Note: the PDK is modified. The flow below ran on IHP SG13G2 with a modified .lib file, in which the cells' delays, pin capacitances and power were randomly rescaled. The results are therefore not those of the original IHP SG13G2. The other PDK files (.lef, .gds, wire RC) are unchanged.

File: config.mk
export PLATFORM = ihp-sg13g2
export DESIGN_NAME = alu_iterative_exec
export DESIGN_NICKNAME = d
export VERILOG_FILES = /design/src/rtl/alu_iterative_exec.sv
export SDC_FILE = /design/constraint.sdc
export NUM_CORES = 1
export LEC_CHECK = 0
export ABC_CLOCK_PERIOD_IN_PS = 10000
export BUFFER_PORTS_ARGS = -buffer_cell sg13g2_buf_4
export CAP_MARGIN = 40
export CORE_MARGIN = 24
export CORE_UTILIZATION = 39
export DETAILED_ROUTE_END_ITERATION = 8
export GPL_TIMING_DRIVEN = 0
export LIB_FILES = /design/modified/sg13g2_stdcell_typ_1p20V_25C.lib
export PLACE_DENSITY = 0.65
export SYNTH_ARGS = -nofsm -noshare
export SYNTH_HDL_FRONTEND = slang
export SYNTH_SLANG_ARGS = --single-unit
File: constraint.sdc
create_clock -name clk -period 10 [get_ports clk]
set_clock_uncertainty 0.1 [all_clocks]
set_input_delay 1 -clock clk [delete_from_list [all_inputs] [get_ports clk]]
set_output_delay 1 -clock clk [all_outputs]
set_load 0.01 [all_outputs]
File: src/rtl/alu_iterative_exec.sv
// alu_iterative_exec: handshaked execute ALU with single-cycle logic/arith and a bit-serial shifter
module alu_iterative_exec #(
  parameter int WIDTH   = 32,
  parameter int SHAMT_W = 5
) (
  input  logic               clk,
  input  logic               rst,
  input  logic               in_valid,
  output logic               in_ready,
  input  logic [WIDTH-1:0]   a,
  input  logic [WIDTH-1:0]   b,
  input  logic [3:0]         alu_sel,
  output logic               out_valid,
  input  logic               out_ready,
  output logic [WIDTH-1:0]   result,
  output logic               zero,
  output logic               carry,
  output logic               overflow,
  output logic               sign
);
  typedef enum logic [1:0] {IDLE, SHIFT, DONE} state_t;
  state_t             state;
  logic [WIDTH-1:0]   acc, bx, alu_r, shifted;
  logic [WIDTH:0]     sum;
  logic [SHAMT_W-1:0] cnt, shamt;
  logic [1:0]         kind;
  logic               is_add, is_sub, is_arith, is_shift, ovf, slt, sltu;
  always_comb begin
    is_add   = alu_sel == 4'b0000 || alu_sel == 4'b0010;
    is_sub   = alu_sel == 4'b0001 || alu_sel == 4'b0110;
    is_arith = is_add || is_sub;
    is_shift = alu_sel == 4'b1000 || alu_sel == 4'b1001 || alu_sel == 4'b1010;
    shamt    = b[SHAMT_W-1:0];
    bx       = is_sub ? ~b : b;
    sum      = {1'b0, a} + {1'b0, bx} + {{WIDTH{1'b0}}, is_sub};
    ovf      = (a[WIDTH-1] == bx[WIDTH-1]) && (sum[WIDTH-1] != a[WIDTH-1]);
    slt      = $signed(a) < $signed(b);
    sltu     = a < b;
    alu_r    = is_arith              ? sum[WIDTH-1:0] :
               alu_sel == 4'b0100    ? a | b :
               alu_sel == 4'b0101    ? a & b :
               alu_sel == 4'b0111    ? a ^ b :
               is_shift              ? a :
               alu_sel == 4'b1101    ? {{(WIDTH-1){1'b0}}, slt} :
               alu_sel == 4'b1111    ? {{(WIDTH-1){1'b0}}, sltu} : '0;
    // kind holds alu_sel[1:0]: 00 SLL, 01 SRL, 10 SRA
    shifted  = kind == 2'b00 ? {acc[WIDTH-2:0], 1'b0} :
               kind == 2'b01 ? {1'b0, acc[WIDTH-1:1]} :
                               {acc[WIDTH-1], acc[WIDTH-1:1]};
  end
  always_ff @(posedge clk) begin
    if (rst) begin
      state     <= IDLE;
      in_ready  <= 1'b1;
      out_valid <= 1'b0;
      result    <= '0;
      zero      <= 1'b0;
      carry     <= 1'b0;
      overflow  <= 1'b0;
      sign      <= 1'b0;
      acc       <= '0;
      cnt       <= '0;
      kind      <= '0;
    end else begin
      case (state)
        IDLE: if (in_valid) begin
          in_ready <= 1'b0;
          kind     <= alu_sel[1:0];
          if (is_shift && shamt != '0) begin
            acc   <= a;
            cnt   <= shamt;
            state <= SHIFT;
          end else begin
            result    <= alu_r;
            zero      <= alu_r == '0;
            sign      <= alu_r[WIDTH-1];
            carry     <= is_arith & sum[WIDTH];
            overflow  <= is_arith & ovf;
            out_valid <= 1'b1;
            state     <= DONE;
          end
        end
        SHIFT: begin
          acc <= shifted;
          cnt <= cnt - SHAMT_W'(1);
          if (cnt == SHAMT_W'(1)) begin
            result    <= shifted;
            zero      <= shifted == '0;
            sign      <= shifted[WIDTH-1];
            carry     <= 1'b0;
            overflow  <= 1'b0;
            out_valid <= 1'b1;
            state     <= DONE;
          end
        end
        DONE: if (out_ready) begin
          out_valid <= 1'b0;
          in_ready  <= 1'b1;
          state     <= IDLE;
        end
        default: state <= IDLE;
      endcase
    end
  end
endmodule

File: ihp-sg13g2_excerpts/config.mk
# Excerpt of ihp-sg13g2/config.mk
# A value set with ?= is a default, which the design's own settings replace.
export DONT_USE_CELLS += \
sg13g2_lgcp_1 \
sg13g2_sighold \
sg13g2_slgcp_1 \
sg13g2_dfrbp_2
export MIN_ROUTING_LAYER    ?= Metal2
export MAX_ROUTING_LAYER    ?= Metal5
File: ihp-sg13g2_excerpts/tech.lef
# Excerpt of ihp-sg13g2/lef/sg13g2_tech.lef
LAYER Metal2
  TYPE ROUTING ;
  DIRECTION VERTICAL ;
  PITCH 0.48 ;
  WIDTH 0.20 ;
END Metal2
LAYER Metal3
  TYPE ROUTING ;
  DIRECTION HORIZONTAL ;
  PITCH 0.42 ;
  WIDTH 0.20 ;
END Metal3
LAYER Metal4
  TYPE ROUTING ;
  DIRECTION VERTICAL ;
  PITCH 0.48 ;
  WIDTH 0.20 ;
END Metal4
LAYER Metal5
  TYPE ROUTING ;
  DIRECTION HORIZONTAL ;
  PITCH 0.42 ;
  WIDTH 0.20 ;
END Metal5
# Excerpt of ihp-sg13g2/lef/sg13g2_stdcell.lef
SITE CoreSite
  CLASS CORE ;
  SIZE 0.48 BY 3.78 ;
END CoreSite
File: ihp-sg13g2_excerpts/setRC.tcl
# Excerpt of ihp-sg13g2/setRC.tcl
# Resistance in kohm and capacitance in pF, per um of wire. Final timing uses extracted values instead.
set_layer_rc -layer Metal2 -resistance 2.53519E-03 -capacitance 1.69121E-04
set_layer_rc -layer Metal3 -resistance 1.54329E-03 -capacitance 1.82832E-04
set_layer_rc -layer Metal4 -resistance 6.31424E-04 -capacitance 1.66454E-04
set_layer_rc -layer Metal5 -resistance 6.84051E-04 -capacitance 8.57431E-05
set_wire_rc -signal -resistance 2.07259E-03 -capacitance 1.73072E-04
set_wire_rc -clock -resistance 2.48603E-03 -capacitance 1.44812E-04
File: ihp-sg13g2_excerpts/modified/cells.lib
/* modified .lib (not the original values) */
/* An excerpt, not the whole library; the values are the modified ones that the flow read. Cells:
   for some kinds of gate, the type with the most total area after synthesis (run 1). Some cells of
   the worst setup path after synthesis (run 1) are included. Delay tables are given for some arcs
   of that path, cut to the rows and columns near its slews and loads. Of an arc's conditions, only
   those that set its delay on the path are kept. Further tables are examples, with their first few
   index points only. Everything else is left out. */
/* /design/modified/sg13g2_stdcell_typ_1p20V_25C.lib (modified) */
library (sg13g2_stdcell_typ_1p20V_25C) {
  delay_model : table_lookup;
  capacitive_load_unit (1,pf);
  leakage_power_unit : "1pW";
  time_unit : "1ns";
  voltage_unit : "1V";
  nom_voltage : 1.2;
  power_lut_template (POWER_7x7ds1) {
    variable_1 : input_transition_time;
    variable_2 : total_output_net_capacitance;
  }
  lu_table_template (TIMING_DELAY_7x7ds1) {
    variable_1 : input_net_transition;
    variable_2 : total_output_net_capacitance;
  }
  power_lut_template (passive_POWER_7x1ds1) {
    variable_1 : input_transition_time;
  }
  cell (sg13g2_a21oi_1) {
    area : 9.072;
    cell_leakage_power : 228.954;
    pin (Y) {
      direction : "output";
      function : "!((A1*A2)+B1)";
      internal_power () {
        related_pin : "B1";
        rise_power (POWER_7x7ds1) {
          index_1 ("0.0186, 0.0966, 0.174");
          index_2 ("0.001, 0.0234");
          values ( \
            "0.00158744, 0.00190417", \
            "0.00154536, 0.00172801", \
            "0.00165437, 0.00167382" \
          );
        }
      }
    }
    pin (A1) {
      direction : "input";
      capacitance : 0.00328517;
      rise_capacitance : 0.00325465;
      fall_capacitance : 0.00331569;
    }
    pin (A2) {
      direction : "input";
      capacitance : 0.00332394;
      rise_capacitance : 0.00337444;
      fall_capacitance : 0.00327344;
    }
    pin (B1) {
      direction : "input";
      capacitance : 0.00313734;
      rise_capacitance : 0.00321419;
      fall_capacitance : 0.00306049;
    }
  }
  cell (sg13g2_a221oi_1) {
    area : 14.5152;
    pin (Y) {
      direction : "output";
      function : "!((A1*A2)+(B1*B2)+C1)";
      timing () {
        related_pin : "B1";
        timing_sense : negative_unate;
        timing_type : combinational;
        when : "(A1 * !A2 * B2 * !C1)";
        cell_rise (TIMING_DELAY_7x7ds1) {
          index_1 ("0.0186, 0.0966");
          index_2 ("0.001, 0.0234");
          values ( \
            "0.104025, 0.322893", \
            "0.133094, 0.355286" \
          );
        }
      }
    }
    pin (A1) {
      direction : "input";
      capacitance : 0.00323354;
      rise_capacitance : 0.00320596;
      fall_capacitance : 0.00326112;
    }
    pin (A2) {
      direction : "input";
      capacitance : 0.00327269;
      rise_capacitance : 0.00332533;
      fall_capacitance : 0.00322007;
    }
    pin (B1) {
      direction : "input";
      capacitance : 0.00318774;
      rise_capacitance : 0.00317867;
      fall_capacitance : 0.00319681;
    }
    pin (B2) {
      direction : "input";
      capacitance : 0.00329244;
      rise_capacitance : 0.00336292;
      fall_capacitance : 0.00322197;
    }
    pin (C1) {
      direction : "input";
      capacitance : 0.00311293;
      rise_capacitance : 0.00319737;
      fall_capacitance : 0.00302849;
    }
  }
  cell (sg13g2_and2_1) {
    area : 9.072;
    cell_leakage_power : 228.433;
    pin (X) {
      direction : "output";
      function : "(A*B)";
      timing () {
        related_pin : "A";
        timing_sense : positive_unate;
        timing_type : combinational;
        cell_rise (TIMING_DELAY_7x7ds1) {
          index_1 ("0.0186, 0.0966");
          index_2 ("0.001, 0.0234");
          values ( \
            "0.0576788, 0.117521", \
            "0.0856839, 0.146373" \
          );
        }
      }
    }
    pin (A) {
      direction : "input";
      capacitance : 0.00226288;
      rise_capacitance : 0.00226449;
      fall_capacitance : 0.00226126;
    }
    pin (B) {
      direction : "input";
      capacitance : 0.00225715;
      rise_capacitance : 0.00230465;
      fall_capacitance : 0.00220964;
    }
  }
  cell (sg13g2_buf_1) {
    area : 7.2576;
    cell_leakage_power : 207.396;
    pin (X) {
      direction : "output";
      function : "A";
    }
    pin (A) {
      direction : "input";
      capacitance : 0.00228602;
      rise_capacitance : 0.00231566;
      fall_capacitance : 0.00225639;
    }
  }
  cell (sg13g2_buf_4) {
    area : 14.5152;
    pin (X) {
      direction : "output";
      function : "A";
      timing () {
        related_pin : "A";
        timing_sense : positive_unate;
        timing_type : combinational;
        cell_rise (TIMING_DELAY_7x7ds1) {
          index_1 ("0.0186, 0.0966");
          index_2 ("0.001, 0.0936");
          values ( \
            "0.0694454, 0.143543", \
            "0.110311, 0.185567" \
          );
        }
      }
    }
    pin (A) {
      direction : "input";
      capacitance : 0.00373917;
      rise_capacitance : 0.00389779;
      fall_capacitance : 0.00358056;
    }
  }
  cell (sg13g2_dfrbpq_1) {
    area : 48.9888;
    cell_leakage_power : 924.034;
    pin (Q) {
      direction : "output";
      function : "IQ";
      timing () {
        related_pin : "CLK";
        timing_sense : non_unate;
        timing_type : rising_edge;
        cell_rise (TIMING_DELAY_7x7ds1) {
          index_1 ("0.0186, 0.0966");
          index_2 ("0.001, 0.0234, 0.039");
          values ( \
            "0.168817, 0.23928, 0.286062", \
            "0.209394, 0.280478, 0.327385" \
          );
        }
      }
    }
    pin (CLK) {
      direction : "input";
      capacitance : 0.00207726;
      rise_capacitance : 0.00222701;
      fall_capacitance : 0.00190255;
      internal_power () {
        rise_power (passive_POWER_7x1ds1) {
          index_1 ("0.0186, 0.0966");
          values ( \
            "0.00762229, 0.00735574" \
          );
        }
      }
    }
    pin (D) {
      direction : "input";
      capacitance : 0.00106471;
      rise_capacitance : 0.00105715;
      fall_capacitance : 0.00107229;
    }
    pin (RESET_B) {
      direction : "input";
      capacitance : 0.00381499;
      rise_capacitance : 0.00382244;
      fall_capacitance : 0.00380879;
    }
    ff (IQ,IQN) {
      clear : "RESET_B'";
      clocked_on : "CLK";
      next_state : "D";
    }
  }
  cell (sg13g2_inv_1) {
    area : 5.4432;
    cell_leakage_power : 135.457;
    pin (Y) {
      direction : "output";
      function : "!(A)";
      timing () {
        related_pin : "A";
        timing_sense : negative_unate;
        timing_type : combinational;
        cell_rise (TIMING_DELAY_7x7ds1) {
          index_1 ("0.0186, 0.0966");
          index_2 ("0.001, 0.0234");
          values ( \
            "0.0178913, 0.0738603", \
            "0.0346551, 0.11082" \
          );
        }
      }
    }
    pin (A) {
      direction : "input";
      capacitance : 0.00263805;
      rise_capacitance : 0.00268566;
      fall_capacitance : 0.00259045;
    }
  }
  cell (sg13g2_mux2_1) {
    area : 18.144;
    cell_leakage_power : 335.021;
    pin (X) {
      direction : "output";
      function : "(!S*A0)+(S*A1)";
      timing () {
        related_pin : "S";
        timing_sense : negative_unate;
        timing_type : combinational;
        when : "(A0 * !A1)";
        cell_fall (TIMING_DELAY_7x7ds1) {
          index_1 ("0.0186, 0.0966");
          index_2 ("0.001, 0.0234, 0.039");
          values ( \
            "0.149696, 0.221059, 0.260076", \
            "0.185751, 0.257037, 0.296186" \
          );
        }
      }
    }
    pin (A0) {
      direction : "input";
      capacitance : 0.00230786;
      rise_capacitance : 0.0023431;
      fall_capacitance : 0.00227261;
    }
    pin (A1) {
      direction : "input";
      capacitance : 0.00239423;
      rise_capacitance : 0.00242933;
      fall_capacitance : 0.00235913;
    }
    pin (S) {
      direction : "input";
      capacitance : 0.00419176;
      rise_capacitance : 0.00423017;
      fall_capacitance : 0.00415334;
    }
  }
  cell (sg13g2_nand2_1) {
    area : 7.2576;
    cell_leakage_power : 185.24;
    pin (Y) {
      direction : "output";
      function : "!(A*B)";
      timing () {
        related_pin : "B";
        timing_sense : negative_unate;
        timing_type : combinational;
        cell_fall (TIMING_DELAY_7x7ds1) {
          index_1 ("0.0186, 0.0966, 0.174");
          index_2 ("0.001, 0.0234, 0.039");
          values ( \
            "0.0287499, 0.105104, 0.157324", \
            "0.0489494, 0.135349, 0.188213", \
            "0.0606564, 0.161014, 0.216482" \
          );
        }
      }
    }
    pin (A) {
      direction : "input";
      capacitance : 0.00285707;
      rise_capacitance : 0.00289836;
      fall_capacitance : 0.00281578;
    }
    pin (B) {
      direction : "input";
      capacitance : 0.00294834;
      rise_capacitance : 0.00306507;
      fall_capacitance : 0.0028316;
    }
  }
  cell (sg13g2_nor2_1) {
    area : 7.2576;
    cell_leakage_power : 157.555;
    pin (Y) {
      direction : "output";
      function : "!(A+B)";
    }
    pin (A) {
      direction : "input";
      capacitance : 0.00331434;
      rise_capacitance : 0.00328328;
      fall_capacitance : 0.00334541;
    }
    pin (B) {
      direction : "input";
      capacitance : 0.00318178;
      rise_capacitance : 0.00326212;
      fall_capacitance : 0.00310142;
    }
  }
  cell (sg13g2_nor2b_2) {
    area : 12.7008;
    pin (Y) {
      direction : "output";
      function : "!(A+!B_N)";
      timing () {
        related_pin : "B_N";
        timing_sense : positive_unate;
        timing_type : combinational;
        cell_fall (TIMING_DELAY_7x7ds1) {
          index_1 ("0.0186, 0.0966");
          index_2 ("0.001, 0.0468, 0.078");
          values ( \
            "0.0707501, 0.131075, 0.167565", \
            "0.107908, 0.169293, 0.205852" \
          );
        }
      }
    }
    pin (A) {
      direction : "input";
      capacitance : 0.0061821;
      rise_capacitance : 0.0063525;
      fall_capacitance : 0.00601171;
    }
    pin (B_N) {
      direction : "input";
      capacitance : 0.00292171;
      rise_capacitance : 0.00297027;
      fall_capacitance : 0.00287315;
    }
  }
  cell (sg13g2_o21ai_1) {
    area : 9.072;
    cell_leakage_power : 135.505;
    pin (Y) {
      direction : "output";
      function : "!((A1+A2)*B1)";
      timing () {
        related_pin : "A2";
        timing_sense : negative_unate;
        timing_type : combinational;
        cell_fall (TIMING_DELAY_7x7ds1) {
          index_1 ("0.0186, 0.0966");
          index_2 ("0.001, 0.0234");
          values ( \
            "0.026346, 0.0895609", \
            "0.041919, 0.113056" \
          );
        }
      }
      internal_power () {
        related_pin : "B1";
        rise_power (POWER_7x7ds1) {
          index_1 ("0.0186, 0.0966, 0.174");
          index_2 ("0.001, 0.0234");
          values ( \
            "0.00198506, 0.00258703", \
            "0.00180529, 0.00231037", \
            "0.00197909, 0.00214082" \
          );
        }
      }
    }
    pin (A1) {
      direction : "input";
      capacitance : 0.00364127;
      rise_capacitance : 0.00374131;
      fall_capacitance : 0.00354123;
    }
    pin (A2) {
      direction : "input";
      capacitance : 0.00360785;
      rise_capacitance : 0.00380974;
      fall_capacitance : 0.00340595;
    }
    pin (B1) {
      direction : "input";
      capacitance : 0.0034664;
      rise_capacitance : 0.00356359;
      fall_capacitance : 0.00336921;
    }
  }
  cell (sg13g2_or2_1) {
    area : 9.072;
    cell_leakage_power : 162.002;
    pin (X) {
      direction : "output";
      function : "(A+B)";
    }
    pin (A) {
      direction : "input";
      capacitance : 0.00182687;
      rise_capacitance : 0.00181988;
      fall_capacitance : 0.00183386;
    }
    pin (B) {
      direction : "input";
      capacitance : 0.00169987;
      rise_capacitance : 0.00173823;
      fall_capacitance : 0.0016615;
    }
  }
  cell (sg13g2_or3_1) {
    area : 12.7008;
    pin (X) {
      direction : "output";
      function : "(A+B+C)";
      timing () {
        related_pin : "A";
        timing_sense : positive_unate;
        timing_type : combinational;
        cell_fall (TIMING_DELAY_7x7ds1) {
          index_1 ("0.0186, 0.0966, 0.174");
          index_2 ("0.001, 0.0234");
          values ( \
            "0.0983941, 0.153853", \
            "0.11838, 0.173953", \
            "0.132332, 0.188781" \
          );
        }
      }
    }
    pin (A) {
      direction : "input";
      capacitance : 0.00191973;
      rise_capacitance : 0.00192756;
      fall_capacitance : 0.00191191;
    }
    pin (B) {
      direction : "input";
      capacitance : 0.00187045;
      rise_capacitance : 0.00189764;
      fall_capacitance : 0.00184325;
    }
    pin (C) {
      direction : "input";
      capacitance : 0.00177828;
      rise_capacitance : 0.00184955;
      fall_capacitance : 0.00170702;
    }
  }
  cell (sg13g2_tiehi) {
    area : 7.2576;
    cell_leakage_power : 80.7119;
    pin (L_HI) {
      direction : "output";
      function : "1";
    }
  }
  cell (sg13g2_xnor2_1) {
    area : 14.5152;
    cell_leakage_power : 241.511;
    pin (Y) {
      direction : "output";
      function : "!(A^B)";
      timing () {
        related_pin : "A";
        timing_sense : positive_unate;
        timing_type : combinational;
        when : "B";
        cell_rise (TIMING_DELAY_7x7ds1) {
          index_1 ("0.0186, 0.0966, 0.174");
          index_2 ("0.001, 0.0234");
          values ( \
            "0.0568813, 0.109904", \
            "0.0810498, 0.134841", \
            "0.0975819, 0.15224" \
          );
        }
      }
    }
    pin (A) {
      direction : "input";
      capacitance : 0.00517205;
      rise_capacitance : 0.00520258;
      fall_capacitance : 0.00514151;
    }
    pin (B) {
      direction : "input";
      capacitance : 0.00468125;
      rise_capacitance : 0.00470084;
      fall_capacitance : 0.00466165;
    }
  }
}
The following results are with the modified .lib, not the original.
# The excerpt's cells in the synthesized netlist (run 1)

Instances and area:

| cell                          | number | area (um^2) |
|---|---|---|
| dfrbpq_1                      | 78     | 3821.1 |
| a21oi_1                       | 198    | 1796.3 |
| o21ai_1                       | 169    | 1533.2 |
| nor2_1                        | 202    | 1466.0 |
| nand2_1                       | 185    | 1342.7 |
| buf_1                         | 157    | 1139.4 |
| xnor2_1                       | 72     | 1045.1 |
| a221oi_1                      | 57     | 827.4 |
| mux2_1                        | 42     | 762.0 |
| inv_1                         | 53     | 288.5 |
| and2_1                        | 31     | 281.2 |
| or2_1                         | 16     | 145.2 |
| buf_4                         | 7      | 101.6 |
| or3_1                         | 6      | 76.2 |
| nor2b_2                       | 2      | 25.4 |
| tiehi                         | 1      | 7.3 |
| types not in the excerpt (20) | 368    | 4089.2 |
| all cells                     | 1644   | 18747.7 |

# Slew, load and delay along the worst setup path after synthesis (run 1)

Ideal clock, no wire load.

Kind: input to register
Input arrival: 1.0000 ns

Arc by arc:

| cell          | timing arc | edges      | slew at the input (ns) | output load (pF) | cell delay (ns) |
|---|---|---|---|---|---|
| buf_8         | A->X       | fall->fall | 0.0000                 | 0.0256           | 0.0615 |
| nor2b_2       | B_N->Y     | fall->fall | 0.0240                 | 0.0085           | 0.0832 |
| buf_8         | A->X       | fall->fall | 0.0314                 | 0.0292           | 0.0775 |
| a22oi_1       | B1->Y      | fall->rise | 0.0264                 | 0.0039           | 0.0842 |
| buf_4         | A->X       | rise->rise | 0.0805                 | 0.0302           | 0.1255 |
| buf_16        | A->X       | rise->rise | 0.0478                 | 0.0542           | 0.0791 |
| buf_16        | A->X       | rise->rise | 0.0280                 | 0.0386           | 0.0666 |
| mux2_1        | S->X       | rise->fall | 0.0235                 | 0.0030           | 0.1584 |
| a221oi_1      | C1->Y      | fall->rise | 0.0385                 | 0.0060           | 0.1152 |
| nand2_1       | B->Y       | rise->fall | 0.1589                 | 0.0030           | 0.0672 |
| a221oi_1      | C1->Y      | fall->rise | 0.0457                 | 0.0045           | 0.1054 |
| nand3b_1      | A_N->Y     | rise->rise | 0.1373                 | 0.0088           | 0.1003 |
| (+5 left out) | -          | -          | -                      | -                | - |
| a221oi_1      | B2->Y      | fall->rise | 0.0459                 | 0.0096           | 0.2123 |
| a221oi_1      | C1->Y      | rise->fall | 0.2060                 | 0.0019           | 0.0781 |
| or3_1         | A->X       | fall->fall | 0.0684                 | 0.0036           | 0.1175 |
| buf_4         | A->X       | fall->fall | 0.0267                 | 0.0126           | 0.0729 |
| nor2b_1       | B_N->Y     | fall->fall | 0.0246                 | 0.0032           | 0.0675 |
| a221oi_1      | A2->Y      | fall->rise | 0.0272                 | 0.0027           | 0.1494 |
| buf_2         | A->X       | rise->rise | 0.1129                 | 0.0185           | 0.1234 |
| xnor2_1       | A->Y       | rise->rise | 0.0510                 | 0.0038           | 0.0736 |
| o21ai_1       | A2->Y      | rise->fall | 0.0531                 | 0.0098           | 0.0593 |
| nor4_2        | A->Y       | fall->rise | 0.0599                 | 0.0031           | 0.1386 |
| nand4_1       | D->Y       | rise->fall | 0.0978                 | 0.0032           | 0.1040 |
| a221oi_1      | B1->Y      | fall->rise | 0.0705                 | 0.0011           | 0.1239 |

Arrival: 3.8686 ns
Data required time: 9.7494 ns
Slack: 5.8808 ns

The following results are with the modified .lib, not the original.
==> flow_summary_export.csv, run 1 <==
group,metric,value,unit
clock_network,clk_pin_slew,30,ps
drt,vias,12700,
outcome,violations,"fanout limit",
clock_network,postCtsSetupBuffers,0,
placement,dp_hpwl,51.6,mm
floorplan,nWellTaps,0,
yosys,netlist_area,18800,sq um
layout,fin_nets,2002,
sta,tns,0,ps
placement,place_ws,2320,ps
clock_network,cts_max_level,4,
drt,antenna_left,0,
sta,max_freq,134,MHz
yosys,synthCells,1644,
clock_network,root_buffer,"buf_8",
worst_hold_path,min_path_cells,2,
layout,num_antenna_cells,0,
power_and_ir_drop,powerDensity,42.9,nW/um^2
floorplan,core_area,47200,sq um
global_routing,first_global_vias,12400,
clock_network,insertion_delay,290,ps
floorplan,die_w,267,um
yosys,syn_avg_cell_area,11.4,sq um
layout,final_core_util,46.4,%
worst_setup_path,cp-start-kind,"input pin",
sta,drv_fanout,1,
worst_hold_path,hold_path_class,"reg2reg",
clock_network,ctsHoldBuffers,0,
yosys,synth_top_area_share,20.4,%
drt,wl_per_cell,31.5,um
global_routing,grt.metal4_usage,0.526,%
sta,final_max_slew_viol_count,0,
worst_setup_path,r2r_end,"zero",
global_routing,grt_first_pass_wirelength,90.6,mm
sta,setup_viol,0,
power_and_ir_drop,ir_worst_vdd,0.000576,V
worst_setup_path,worstPathMaxFanout,8,
worst_setup_path,critPathCaptureType,"flip-flop",
drt,detail_route.wirelength,60.9,mm
drt,firstDrtPassIters,5,
worst_setup_path,reg2reg_from,"state[0]",
worst_hold_path,holdPathEnd,"out_valid",
layout,final_common_cell,"buf_1",
global_routing,grt_busiest_layer,"Metal2",
placement,portBuffers,57,
run,cap_violations,0,
power_and_ir_drop,p_sw_share,36.5,%
worst_setup_path,critical_path_class,"in2reg",
floorplan,die_h,267,um
layout,instances_no_fill,1930,
floorplan,rows,57,
worst_setup_path,cp-startpoint,"alu_sel[2]",
global_routing,use_metal3,18.6,%
floorplan,dieArea,71400,sq um
worst_setup_path,rrSetupSlack,7240,ps
global_routing,grt_start_max_net_pins,17,
power_and_ir_drop,pwr-share-clk,28.1,%
power_and_ir_drop,finalPower,938,uW
clock_network,cts_tree,"done",
global_routing,grt_use_total,11.0,%
clock_network,cts_made_buffers,17,
yosys,synth_seq_cells,78,
sta,fin_crit_sh,74.5,%
worst_setup_path,cp.required,10040,ps
sta,final-hold-violation-count,0,
floorplan,pin_count,110,
global_routing,grt_overflow,0,
yosys,yosys.area.top_type,"dfrbpq_1",
drt,drtIter0Drc,945,
sta,worst_slew_pin_slew,450,ps
yosys,synth_warnings,1,
power_and_ir_drop,comb_power_share,37.7,%
power_and_ir_drop,p_switching,343,uW
yosys,yosysUniqueCellTypes,36,
layout,syn_to_final_growth,16.6,%
global_routing,antenna_found_initial,0,
sta,worst_slack,2550,ps
placement,gp_congestion,0.523,
sta,min_period,7450,ps
sta,rsz0062_at_grt,"false",
power_and_ir_drop,p_int,593,uW
worst_setup_path,critPathArrivalTime,7490,ps
layout,fillers,3072,
layout,final_cell_mix,"buf_1 (292), nor2_1 (202), a21oi_1 (198)",
worst_setup_path,critical_path.slowest_cell,"a221oi_1",
layout,drive_above_1_share,6.17,%
placement,place_area,21100,sq um
floorplan,initial_core_util,39.8,%
clock_network,clkSinkCount,78,
worst_setup_path,max_stage_delay,370,ps
yosys,synth_seq_area_share,20.4,%
sta,whs,204,ps
drt,post-route-drc-count,0,
outcome,outcome,"finished, violations left",
power_and_ir_drop,p_leak,2420,nW
clock_network,cts_buffer_depth,2,
yosys,synth.area.top_cells,"dfrbpq_1 (20%), a21oi_1 (9.6%), o21ai_1 (8.2%)",
layout,fin_area,21900,sq um
power_and_ir_drop,pwr-share-seq,34.2,%
clock_network,cts_resized,0,
drt,routed_via_density,6.60,
worst_setup_path,crit_top_cell,"buf_1",
worst_setup_path,rr_worst_depth,15,
global_routing,grtUsagemetal2,25.6,%
sta,slew_headroom,82.1,%
worst_hold_path,hp-start,"out_valid",
placement,placedCellCount,1911,
critical path, delay by kind of cell:
family                    cells  cell delay [ps]
and+or+nand+nor               7             1100
xor gates and xnor gates      2              220
buffers and inverters        23             4460
AOI/OAI and AO/OA             3              660
area by class of cell:
| class | instances | area [sq um] | area share (%) |
|---|---|---|---|
| plain buffers | 196 | 1680 | 7.67 |
| flip-flops and latches | 78 | 3820 | 17.5 |
| tie cells | 78 | 566 | 2.59 |
| inverters | 53 | 288 | 1.32 |
| clock buffers | 19 | 764 | 3.49 |
| multi-input cells | 1316 | 13000 | 59.3 |
| repair buffers | 190 | 1790 | 8.20 |
cells by family after synthesis:
kind of cell	count (synthesis)	synth area share (%)
and+or+nand+nor	649	28.8
AOI/OAI and AO/OA	517	27.9
buffers and inverters	249	10.5
xor gates and xnor gates	108	8.36
DFF	78	20.4
muxes	42	4.06
other	1	0.0387
how the worst max path moves through the flow:
stage / end / slack, ps / depth (start not counted)
global placement: zero / 4560 / 25
floorplan: zero / 5880 / 29
global route: zero / 2220 / 35
finish: zero / 2550 / 35
detailed placement: zero / 2320 / 35
CTS: zero / 2620 / 35
sequential cells by signal, summed over array words and instances (netlist names):
name       flops
zero           1
cnt            5
in_ready       1
overflow       1
carry          1
kind           2
result        32
state          2
acc           32
out_valid      1
cell usage after synthesis, drive strengths merged:
| library cell | number |
|---|---|
| or4 | 4 |
| dfrbpq | 78 |
| mux2 | 42 |
| tiehi | 1 |
| o21ai | 169 |
| or2 | 16 |
| nand3 | 32 |
| inv | 53 |
| nor4 | 24 |
| nand3b | 6 |
| buf | 196 |
| or3 | 6 |
| and2 | 31 |
| and4 | 7 |
| a21o | 31 |
| a22oi | 61 |
| nor2 | 203 |
| nand2b | 44 |
| nand4 | 12 |
| nor3 | 26 |
| nand2 | 185 |
| xnor2 | 72 |
| a21oi | 199 |
| nor2b | 48 |
| xor2 | 36 |
| a221oi | 57 |
| and3 | 5 |
layer usage:
metal	up-vias	share of wire, %	wire, um
Metal1	6231	-	-
Metal4	10	6.4	3870
Metal2	5945	46	28100
Metal3	560	47	28800
Metal5	-	0.15	89
power groups by stage:
stage	registers (mW)	logic [mW]	clock network (mW)
after floorplan	0.321	0.230	0
after global placement	0.323	0.322	0
after detailed placement	0.324	0.344	0
after CTS	0.321	0.346	0.264
after global routing	0.323	0.386	0.276
final	0.321	0.353	0.264
Power figures use the tool's default switching activity.
==> run 2: changes to the inputs <==
--- a/config.mk
+++ b/config.mk
@@ -5,7 +5,7 @@
 export SDC_FILE = /design/constraint.sdc
 export NUM_CORES = 1
 export LEC_CHECK = 0
-export ABC_CLOCK_PERIOD_IN_PS = 10000
+export ABC_CLOCK_PERIOD_IN_PS = 6500
 export BUFFER_PORTS_ARGS = -buffer_cell sg13g2_buf_4
 export CAP_MARGIN = 40
 export CORE_MARGIN = 24
@@ -13,7 +13,7 @@
 export DETAILED_ROUTE_END_ITERATION = 8
 export GPL_TIMING_DRIVEN = 0
 export LIB_FILES = /design/modified/sg13g2_stdcell_typ_1p20V_25C.lib
-export PLACE_DENSITY = 0.65
+export PLACE_DENSITY = 0.67
 export SYNTH_ARGS = -nofsm -noshare
 export SYNTH_HDL_FRONTEND = slang
 export SYNTH_SLANG_ARGS = --single-unit
==> constraint.sdc (replaced) <==
create_clock -name clk -period 6.5 [get_ports clk]
set_clock_uncertainty 0.1 [all_clocks]
set_input_delay 0.65 -clock clk [delete_from_list [all_inputs] [get_ports clk]]
set_output_delay 0.65 -clock clk [all_outputs]
set_load 0.01 [all_outputs]
The following results are with the modified .lib, not the original.
==> run 2 against run 1 <==
The flow still finishes with violations (fanout limit). Die area unchanged. Clock power increased by 52%. Register-to-register slack got worse by 3500 ps. Setup slack got worse by 2100 ps. Count of clock-buffer cells in the layout unchanged. Largest power group unchanged. Highest routed layer unchanged.
==> flow_summary_export.csv, run 2 (synthesis gave the netlist of run 1 again) <==
group,metric,value,unit
worst_setup_path,critPathArrivalTime,6120,ps
drt,wl_metal3,27.8,mm
layout,final_common_cell,"buf_1",
sta,slew_headroom,83.1,%
floorplan,dieArea,71400,sq um
drt,post-route-drc-count,0,
floorplan,core_area,47200,sq um
worst_setup_path,worstPathMaxFanout,8,
worst_hold_path,min_path_cells,2,
layout,syn_to_final_growth,16.8,%
power_and_ir_drop,comb_power_share,37.8,%
power_and_ir_drop,pwr-share-seq,34.3,%
power_and_ir_drop,p_switching,525,uW
global_routing,grt_start_max_net_pins,17,
drt,antenna_left,0,
placement,place_area,21100,sq um
floorplan,die_w,267,um
clock_network,cts_made_buffers,17,
worst_setup_path,critical_path_class,"in2reg",
layout,final_cell_mix,"buf_1 (286), nor2_1 (202), a21oi_1 (198)",
clock_network,clkSinkCount,78,
drt,drtIter0Drc,1104,
layout,fin_nets,2004,
floorplan,initial_core_util,39.8,%
worst_setup_path,critPathCaptureType,"flip-flop",
outcome,outcome,"finished, violations left",
power_and_ir_drop,ir_worst_vdd,0.00306,V
worst_hold_path,hp-start,"out_valid",
layout,num_antenna_cells,0,
drt,top_layer,"Metal5",
sta,final-hold-violation-count,0,
sta,max_freq,164,MHz
global_routing,antenna_found_initial,0,
clock_network,cts_tree,"done",
worst_setup_path,cp-start-kind,"input pin",
worst_setup_path,rr_worst_depth,15,
worst_setup_path,r2r_end,"zero",
clock_network,cts_max_level,4,
worst_setup_path,critical_path.slowest_cell,"a221oi_1",
drt,firstDrtPassIters,5,
clock_network,insertion_delay,290,ps
floorplan,nWellTaps,0,
drt,wl_metal4,5.14,mm
clock_network,ctsHoldBuffers,0,
drt,wl_metal2,27.8,mm
run,cap_violations,0,
clock_network,clk_pin_slew,30,ps
worst_setup_path,reg2reg_from,"state[0]",
worst_setup_path,rrSetupSlack,3790,ps
worst_setup_path,crit_top_cell,"buf_2",
floorplan,rows,57,
power_and_ir_drop,powerDensity,65.8,nW/um^2
worst_setup_path,cp.required,6530,ps
sta,whs,205,ps
sta,rsz0062_at_grt,"false",
global_routing,grt_overflow,0,
placement,dp_hpwl,51.4,mm
worst_hold_path,holdPathEnd,"out_valid",
global_routing,first_global_vias,12600,
layout,multi_input_area,13000,sq um
power_and_ir_drop,p_int,913,uW
power_and_ir_drop,p_leak,2440,nW
layout,drive_above_1_share,6.57,%
layout,fillers,3002,
sta,drv_fanout,1,
drt,routed_via_density,6.69,
worst_setup_path,max_stage_delay,320,ps
placement,portBuffers,57,
outcome,violations,"fanout limit",
sta,final_max_slew_viol_count,0,
power_and_ir_drop,p_sw_share,36.5,%
drt,detail_route.wirelength,60.9,mm
floorplan,pin_count,110,
power_and_ir_drop,pwr-share-clk,27.9,%
worst_hold_path,hold_path_class,"reg2reg",
layout,fin_area,21900,sq um
layout,largestRegisters,"acc (32), result (32), cnt (5)",
sta,worst_slew_pin_slew,424,ps
global_routing,grt_use_total,11.0,%
global_routing,grt_first_pass_wirelength,91.6,mm
placement,gp_congestion,0.519,
drt,wl_per_cell,31.5,um
drt,vias,12900,
clock_network,cts_buffer_depth,2,
layout,regArea,3820,sq um
sta,min_period,6090,ps
clock_network,root_buffer,"buf_8",
sta,setup_viol,0,
floorplan,die_h,267,um
layout,final_core_util,46.4,%
sta,fin_crit_sh,93.8,%
## run 2: cell count changes in the layout (fill, tap and decap cells not counted)
cell,previous run,this run
buf_1,292,286
buf_2,25,33
## run 2: power by group through the flow
stage / Clock [mW] / Combinational, mW / Sequential [mW]
floorplan: 0 / 0.354 / 0.494
global placement: 0 / 0.494 / 0.498
detailed placement: 0 / 0.528 / 0.498
CTS: 0.404 / 0.532 / 0.494
global route: 0.421 / 0.595 / 0.497
finish: 0.402 / 0.544 / 0.494
## run 2: per-layer routing
layer	up-vias	GRT usage [%]
Metal1	6217	-
Metal2	6001	25.8
Metal3	699	17.9
Metal4	16	1.09
Metal5	-	0.105
## run 2: worst max-delay path by stage
stage                     startpoint   end  cells after the start
after floorplan           alu_sel[2]  zero                     29
after detailed placement  alu_sel[2]  zero                     35
after global placement    alu_sel[2]  zero                     25
after CTS                 alu_sel[2]  zero                     35
after global routing      alu_sel[2]  zero                     35
final                     alu_sel[2]  zero                     35
## run 2: critical path: cells and delay by family
kind | cells | cell delay, ps
AND/OR/NAND/NOR | 4 | 560
buffers and inverters | 26 | 4050
AO/OA/AOI/OAI | 3 | 630
XOR/XNOR | 2 | 190
## run 2: metrics by stage
step | instances | setup WS, ps | setup TNS [ps] | power, mW
global placement | 1778 | 1530 | 0 | 0.991
finish | 1932 | 406 | 0 | 1.44
global route | 1932 | 30.2 | 0 | 1.51
floorplan | 1721 | 2730 | 0 | 0.848
detailed placement | 1911 | -680 | -1200 | 1.03
CTS | 1930 | 15.7 | 0 | 1.43
## run 2: layout make-up
type                            count  share of cell area (%)
Tie cell                           78                    2.59
Timing Repair Buffer              192                    8.32
Multi-Input combinational cell   1316                    59.2
Inverter                           53                    1.32
Clock buffer                       19                    3.49
Sequential cell                    78                    17.5
Buffer                            196                    7.66
## run 2: what timing repair did
| action | CTS | global route |
|---|---|---|
| gates resized for setup | 4 | 3 |
| endpoints found under the setup margin | 1 | 1 |
| setup buffers | 0 | 2 |
| pin swaps | 0 | 1 |
